### config.mk
export PLATFORM = ihp-sg13g2
export DESIGN_NAME = fetch_prefetch
export DESIGN_NICKNAME = d
export VERILOG_FILES = /design/src/rtl/fetch_prefetch.sv
export SDC_FILE = /design/constraint.sdc
export NUM_CORES = 1
export LEC_CHECK = 0
export BUFFER_PORTS_ARGS = -buffer_cell sg13g2_buf_1
export CAP_MARGIN = 5
export CORE_ASPECT_RATIO = 1.25
export CORE_MARGIN = 35
export CORE_UTILIZATION = 59
export CTS_CLUSTER_DIAMETER = 150
export DETAILED_ROUTE_END_ITERATION = 16
export PLACE_DENSITY_LB_ADDON = 0.25
export SLEW_MARGIN = 25
export SYNTH_ARGS = -nofsm -noshare
export SYNTH_HDL_FRONTEND = slang
export SYNTH_SLANG_ARGS = --single-unit
### constraint.sdc
create_clock -name clk -period 1.4 [get_ports clk]
set_input_delay 0.14 -clock clk [delete_from_list [all_inputs] [get_ports clk]]
set_output_delay 0.14 -clock clk [all_outputs]
set_load 0.02 [all_outputs]
### src/rtl/fetch_prefetch.sv
// fetch_prefetch: instruction fetch stage with a DEPTH-entry prefetch queue
// between a 1-cycle-latency instruction memory and decode.
module fetch_prefetch #(
    parameter int unsigned ADDR_W   = 16,
    parameter int unsigned DEPTH    = 4,
    parameter logic [31:0] RESET_PC = 32'h0000_0000
) (
    input  logic              clk,
    input  logic              rstn,
    input  logic              redirect,
    input  logic [31:0]       redirect_pc,
    output logic              out_valid,
    input  logic              out_ready,
    output logic [31:0]       pc,
    output logic [31:0]       command,
    output logic [4:0]        jr_reg,
    output logic              inst_en,
    output logic [ADDR_W-1:0] inst_addr,
    input  logic [31:0]       inst_data
);
    localparam int unsigned PW = $clog2(DEPTH);
    localparam int unsigned CW = PW + 1;

    logic [31:0]   fpc_q, fpc_d;
    logic [31:0]   ifl_pc_q, ifl_pc_d;
    logic          ifl_v_q, ifl_v_d;
    logic [PW-1:0] rptr_q, rptr_d, wptr_q, wptr_d;
    logic [CW-1:0] count_q, count_d;
    logic [31:0]   pc_mem_q  [DEPTH];
    logic [31:0]   cmd_mem_q [DEPTH];
    logic          pop, push;
    logic [CW:0]   occ;

    always_comb begin
        out_valid = count_q != '0;
        pop       = out_valid & out_ready;
        push      = ifl_v_q & ~redirect;
        // Occupancy after this cycle's pop, counting the word still in flight
        occ       = (CW+1)'(count_q) + (CW+1)'(ifl_v_q) - (CW+1)'(pop);
        inst_en   = rstn & ~redirect & (occ < (CW+1)'(DEPTH));
        inst_addr = fpc_q[ADDR_W+1:2];
        pc        = out_valid ? pc_mem_q[rptr_q] : '0;
        command   = out_valid ? cmd_mem_q[rptr_q] : '0;
        jr_reg    = command[25:21];
        fpc_d     = redirect ? {redirect_pc[31:2], 2'b00} : inst_en ? fpc_q + 32'd4 : fpc_q;
        ifl_v_d   = inst_en;
        ifl_pc_d  = inst_en ? fpc_q : ifl_pc_q;
        count_d   = redirect ? '0 : count_q + CW'(push) - CW'(pop);
        rptr_d    = redirect ? '0 : rptr_q + PW'(pop);
        wptr_d    = redirect ? '0 : wptr_q + PW'(push);
    end

    always_ff @(posedge clk or negedge rstn) begin
        if (!rstn) begin
            fpc_q    <= RESET_PC;
            ifl_pc_q <= '0;
            ifl_v_q  <= 1'b0;
            rptr_q   <= '0;
            wptr_q   <= '0;
            count_q  <= '0;
        end else begin
            fpc_q    <= fpc_d;
            ifl_pc_q <= ifl_pc_d;
            ifl_v_q  <= ifl_v_d;
            rptr_q   <= rptr_d;
            wptr_q   <= wptr_d;
            count_q  <= count_d;
        end
    end

    always_ff @(posedge clk) begin
        if (push) begin
            pc_mem_q[wptr_q]  <= ifl_pc_q;
            cmd_mem_q[wptr_q] <= inst_data;
        end
    end

    a_occupancy: assert property (@(posedge clk) disable iff (!rstn)
        ((CW+1)'(count_q) + (CW+1)'(ifl_v_q)) <= (CW+1)'(DEPTH));
    a_no_push_full: assert property (@(posedge clk) disable iff (!rstn)
        push |-> (count_q != CW'(DEPTH)) || pop);
    a_no_pop_empty: assert property (@(posedge clk) disable iff (!rstn)
        pop |-> count_q != '0);
endmodule
==> reports/qor.yml, run 1 <==
worst_setup_path:
  required_ps: 1260
  crit_fanout: 6
  path_class: "reg2out"
  worst_r2r_endpoint: "fpc_q[22]$_DFFE_PN0P_"
  cp.arrival_ps: 1240
  cpPeakStageDelay_ps: 190
  regToRegSetupSlack_ps: 60
  path_buf_inv: 4
  rr_worst_depth: 6
  path_delay_family: "buffers and inverters"
  r2r-start: "fpc_q[3]$_DFFE_PN0P_"
  slowest_stage: "dfrbpq_2"
  path_cells: "and2_2 -> a221oi_1 -> buf_2 -> nand2_2 -> or2_1 -> buf_8 -> inv_8 -> buf_16"
  worstSetupStartpointType: "flip-flop"
  end_kind: "output pin"
global_route:
  grt_pass1_wl_mm: 74.0
  grt_antenna_before_repair: 0
  track_usage_pct: 7.81
  grt_max_degree: 9
  grt_pass1_vias: 10013
  grt-ovfl-total: 0
cells_and_area:
  final_common_cell: "dfrbpq_1"
  antenna_cells: 0
  area_delta_synth_final_pct: 25.3
  final_area_mm2: 0.0337
  nets: 1646
  drive_gt1_share_pct: 13.4
  layout_common_cells: "dfrbpq_1 (312), mux2_1 (283), tiehi (248)"
  final_util_pct: 75.4
sta:
  hold_ws_ps: 36.9
  tightestPinTransition_ps: 280
  timing.final.crit_period_ps: 1380
  drv_fanout: 0
  max-slew-margin-rel_pct: 88.8
  maxSlewViolCount: 0
  clock_skew_ps: 7.58
  finalCritPeriodShare_pct: 98.8
  hold_viol: 0
  rsz0062_at_grt: "true"
  finalSetupViolations: 0
  tns_ps: 0
  fmax_mhz: 723
floorplan:
  num_tap_cells: 0
  dieArea_mm2: 0.0805
  io_pins: 155
  core.rowCount: 62
  chipHeight_um: 309
  initial_core_util_pct: 60.1
  core_area_mm2: 0.0447
  die_width_um: 261
power:
  cellPowerDensity_mw_per_mm2: 785
  power.total_mw: 26.4
  power.leakage_nw: 990
  vdd_drop_max_v: 0.0117
synth:
  synth_seq_area_share_pct: 57.6
  synth_warnings: 1
  synthCells: 1049
  ys_types: 36
  yosys.area.top_type_share_pct: 57.6
  syn_area_mm2: 0.0269
  ys_seq_elements: 316
  synth_top_area_cell: "dfrbpq_1"
  synthTopCellsByArea: "dfrbpq_1 (58%), mux2_1 (19%), mux4_1 (8.8%)"
  ys.flop_type: "dfrbpq_1"
  avgSynthCellArea_um2: 25.6
cts:
  clock_path_buffers: 3
  htreeDepth: 3
  path_clk_slew_ps: 20
  clk_latency_ps: 310
  cts_buffers: 49
  cts_sinks: 316
  cts_tree: "done"
  cts_root_buffer: "buf_8"
place:
  postPlaceCellArea_mm2: 0.0300
  io_buffer_count: 150
  hpwl_mm: 37.0
  place_congestion: 0.551
route:
  vias_per_cell: 5.84
  wl_metal3_mm: 21.8
  wl_metal4_um: 627
  metal2_length_mm: 27.1
  ant_nets: 0
  dr.pass1.iters: 4
  wire_per_inst_um: 31.4
  drt_wl_total_mm: 49.6
  remaining_drc_errors: 0
  drtIter0Drc: 396
  num_vias: 9206
min_path:
  hold_path_depth: 3
  hp-class: "in2reg"
  whs_endpoint: "fpc_q[20]$_DFFE_PN0P_"
  hold_start: "redirect_pc[20]"
job:
  drv_cap: 0
outcome:
  outcome: "completed"
-- synthesized netlist by cell type, types with 13 or more instances --
library cell	n
xnor2_1	19
nor2_1	13
buf_2	29
mux2_1	283
dfrbpq_1	316
o21ai_1	26
mux4_1	62
nand2_1	36
nor4_1	18
and2_1	72
buf_1	65
-- area by class of cell --
class,instances,area [µm²]
fillers,1628,11000
flip-flops and latches,316,15500
inverters,9,61.7
repair buffers,342,4040
clock buffers,49,2030
clock inverters,1,10.9
tie cells,250,1810
multi-input cells,610,10200
-- worst max path at each step --
stage	start	endpoint	slack, ps	depth (start not counted)
4_1_cts	ifl_v_q$_DFF_PN0_	inst_en	-30	8
3_3_place_gp	out_ready	inst_en	80	8
5_1_grt	count_q[0]$_DFF_PN0_	inst_en	-60	8
6_report	count_q[1]$_DFF_PN0_	inst_en	20	8
2_1_floorplan	ifl_v_q$_DFF_PN0_	ifl_pc_q[10]$_DFFE_PN0P_	180	9
3_5_place_dp	out_ready	ifl_pc_q[6]$_DFFE_PN0P_	40	8
-- cell families (layout without fill, tap and decap cells) --
group,Yosys count,in the layout,synth area share [%]
xor+xnor,29,29,1.57
compound gates,36,36,1.37
simple gates,200,200,6.93
mux,345,345,27.9
buf+inv,121,401,4.52
flops,316,316,57.6
other cells,2,250,0.0540
-- routing by layer --
metal,track usage (%),up-vias,share of wire (%)
Metal1,-,4888,-
Metal2,19.5,4206,55
Metal3,12.4,112,44
Metal5,0,-,0
Metal4,0.0426,0,1.3
-- per-stage QoR --
step           setup WS [ps]  instances
6_report                16.7       1577
5_1_grt                -60.0       1577
4_1_cts                -25.2       1560
3_5_place_dp            35.9       1486
3_3_place_gp            80.6       1486
2_1_floorplan            184       1297
-- worst register-to-register path, delay by kind of cell (launching register included) --
family                    cells  stage delay, ps
AOI/OAI and AO/OA             1              70
xor gates and xnor gates      1             130
buffers and inverters         1             160
DFF                           1             250
and+or+nand+nor               3             600
-- sequential cells by signal, indices dropped and copies added (netlist names) --
register / cells
ifl_v_q: 1
wptr_q: 2
pc_mem_q: 120
fpc_q: 30
count_q: 3
ifl_pc_q: 30
rptr_q: 2
cmd_mem_q: 128
-- power by group --
group,switching [mW],total (mW),internal (mW)
logic,1.53,4.07,2.54
clock network,2.52,7.14,4.62
registers,0.706,15.2,14.5
-- timing repair --
item,CTS,global route
gates resized for setup,75,97
endpoints found under the hold margin,20,0
pin swaps,4,8
cloned,0,0
setup buffers,4,17
setup endpoints to repair,65,79
hold buffers,20,0
Power figures use the tool's default switching activity.
==> inputs of run 2 (changes only) <==
--- a/config.mk
+++ b/config.mk
@@ -5,11 +5,13 @@
 export SDC_FILE = /design/constraint.sdc
 export NUM_CORES = 1
 export LEC_CHECK = 0
-export BUFFER_PORTS_ARGS = -buffer_cell sg13g2_buf_1
+export BUFFER_PORTS_ARGS = -buffer_cell sg13g2_buf_2
 export CAP_MARGIN = 5
+export CELL_PAD_IN_SITES_DETAIL_PLACEMENT = 0
+export CELL_PAD_IN_SITES_GLOBAL_PLACEMENT = 1
 export CORE_ASPECT_RATIO = 1.25
 export CORE_MARGIN = 35
-export CORE_UTILIZATION = 59
+export CORE_UTILIZATION = 50
 export CTS_CLUSTER_DIAMETER = 150
 export DETAILED_ROUTE_END_ITERATION = 16
 export PLACE_DENSITY_LB_ADDON = 0.25
==> run 2 against run 1 <==
  * Sequential cell count is the same
  * Combinational power grew 4%
  * Sequential power is essentially flat
  * Maximum frequency grew 1.1%
  * Global-route usage shrank 1.0 points
  * Non-clock buffer count grew 5
  * Die area grew 13%
  * Design area grew 0.88%
==> reports/qor.yml, run 2 (synthesized netlist as in run 1, its figures left out) <==
place:
  postPlaceCellArea_mm2: 0.0302  # was 0.0300 mm²
  place_congestion: 0.520  # was 0.551
  io_buffer_count: 150  # unchanged
  hpwl_mm: 37.1  # was 37.0 mm
  placedCellCount: 1484  # was 1486
worst_setup_path:
  worstSetupStartpointType: "flip-flop"  # unchanged
  end_kind: "output pin"  # unchanged
  regToRegSetupSlack_ps: 100  # was 60 ps
  crit_fanout: 7  # was 6
  path_class: "reg2out"  # unchanged
  required_ps: 1260  # about the same
  cp.arrival_ps: 1230  # was 1240 ps
cts:
  htreeDepth: 3  # unchanged
  path_clk_slew_ps: 30  # was 20 ps
  clk_latency_ps: 310  # about the same
  cts_buffers: 49  # unchanged
  cts_root_buffer: "buf_8"  # unchanged
  cts_tree: "done"  # unchanged
  clock_path_buffers: 3  # unchanged
  cts_sinks: 316  # unchanged
cells_and_area:
  final_area_mm2: 0.0340  # was 0.0337 mm²
  antenna_cells: 0  # unchanged
  drive_gt1_share_pct: 18.8  # was 13.4%
  top_register: "cmd_mem_q"  # unchanged
  fin_cells: 1582  # was 1577
  top_regs: "cmd_mem_q (128), pc_mem_q (120)"  # unchanged
  nets: 1651  # was 1646
  area_delta_synth_final_pct: 26.5  # was 25.3%
  final_common_cell: "dfrbpq_1"  # unchanged
  multi_input_area_mm2: 0.0102  # about the same
  layout_common_cells: "dfrbpq_1 (312), mux2_1 (283), tiehi (248)"  # unchanged
  fillers: 2336  # was 1628
  largest_reg_flops: 128  # unchanged
  seqCellArea_mm2: 0.0155  # unchanged
sta:
  rsz0062_at_grt: "true"  # unchanged
  drv_fanout: 0  # unchanged
  clock_skew_ps: 8.27  # was 7.58 ps
  hold_ws_ps: 34.8  # was 36.9 ps
  fmax_mhz: 731  # was 723 MHz
  tightestPinTransition_ps: 282  # was 280 ps
  finalSetupViolations: 0  # unchanged
  maxSlewViolCount: 0  # unchanged
  finalCritPeriodShare_pct: 97.8  # was 98.8%
  timing.final.crit_period_ps: 1370  # was 1380 ps
  hold_viol: 0  # unchanged
  max-slew-margin-rel_pct: 88.7  # was 88.8%
floorplan:
  io_pins: 155  # unchanged
  core_area_mm2: 0.0524  # was 0.0447 mm²
  chipHeight_um: 329  # was 309 µm
  dieArea_mm2: 0.0913  # was 0.0805 mm²
  core.rowCount: 67  # was 62
  die_width_um: 277  # was 261 µm
  num_tap_cells: 0  # unchanged
  initial_core_util_pct: 51.3  # was 60.1%
route:
  num_vias: 9006  # was 9206
  vias_per_cell: 5.69  # was 5.84
  remaining_drc_errors: 0  # unchanged
  dr.pass1.iters: 4  # unchanged
  ant_nets: 0  # unchanged
  wire_per_inst_um: 30.4  # was 31.4 µm
  drtIter0Drc: 275  # was 396
  drt_wl_total_mm: 48.2  # was 49.6 mm
global_route:
  track_usage_pct: 6.79  # was 7.81%
  grt-ovfl-total: 0  # unchanged
  grt_antenna_before_repair: 0  # unchanged
  grt_max_degree: 9  # unchanged
  grt_pass1_wl_mm: 72.6  # was 74.0 mm
  grt_pass1_vias: 10086  # was 10013
outcome:
  outcome: "completed"  # unchanged
job:
  drv_cap: 0  # unchanged
min_path:
  hp-class: "in2reg"  # unchanged
power:
  power.total_mw: 26.6  # was 26.4 mW
  power.leakage_nw: 1440  # was 990 nW
  vdd_drop_max_v: 0.0194  # was 0.0117 V
  cellPowerDensity_mw_per_mm2: 783  # was 785 mW/mm²
-- run 2: per-stage QoR --
step                      util, %  worst slack (ps)  setup TNS (ps)
after floorplan                 -               184               0
after CTS                    62.9             -35.0           -46.1
final                        64.8              31.4               0
after detailed placement     57.7              77.9               0
after global placement       57.7               101               0
after global routing         64.8             -69.2           -1120
-- run 2: layout make-up --
cell class / instances / share of cell area, %
clock inverter: 1 / 0.0321
clock buffer: 49 / 5.97
inverter: 9 / 0.182
tie: 250 / 5.34
sequential: 316 / 45.6
multi-input combinational: 610 / 30.0
timing repair buffer: 347 / 12.9
-- run 2: what timing repair did --
| item | in CTS | in global routing |
|---|---|---|
| hold endpoints to repair | 22 | 0 |
| setup buffers | 6 | 20 |
| hold buffers | 22 | 0 |
| pin swaps | 3 | 6 |
| gates resized for setup | 47 | 83 |
| endpoints found under the setup margin | 68 | 74 |
-- run 2: critical path, stage by stage (launching register included) --
cell	delay (ps)
dfrbpq_2	200
buf_8	80
or3_1	200
buf_8	120
buf_16	80
buf_16	70
and2_1	70
buf_2	100
-- run 2: path summary, 6_finish.rpt --
path | from | to | cells after the start
setup / recovery | count_q[0]$_DFF_PN0_ | command[15] | 7
hold / removal | redirect_pc[19] | fpc_q[19]$_DFFE_PN0P_ | 3
setup reg to reg | ifl_v_q$_DFF_PN0_ | cmd_mem_q[2][25]$_DFFE_PP_ | 6
hold reg to reg | cmd_mem_q[2][22]$_DFFE_PP_ | cmd_mem_q[2][22]$_DFFE_PP_ | 1
max in group asynchronous | rstn | ifl_pc_q[31]$_DFFE_PN0P_ | 4
min in group asynchronous | rstn | ifl_pc_q[18]$_DFFE_PN0P_ | 2
-- run 2: power by group --
| part | total [mW] | internal, mW | switching, mW |
|---|---|---|---|
| clock | 7.15 | 4.62 | 2.54 |
| combinational | 4.25 | 2.73 | 1.52 |
| sequential | 15.2 | 14.5 | 0.701 |
-- run 2: routing by layer --
layer / wire [µm] / vias to the layer above / global-route usage [%]
Metal1: - / 4894 / -
Metal5: 0 / - / 0
Metal2: 25400 / 4055 / 15.9
Metal4: 146 / 0 / 0
Metal3: 22600 / 57 / 11.6
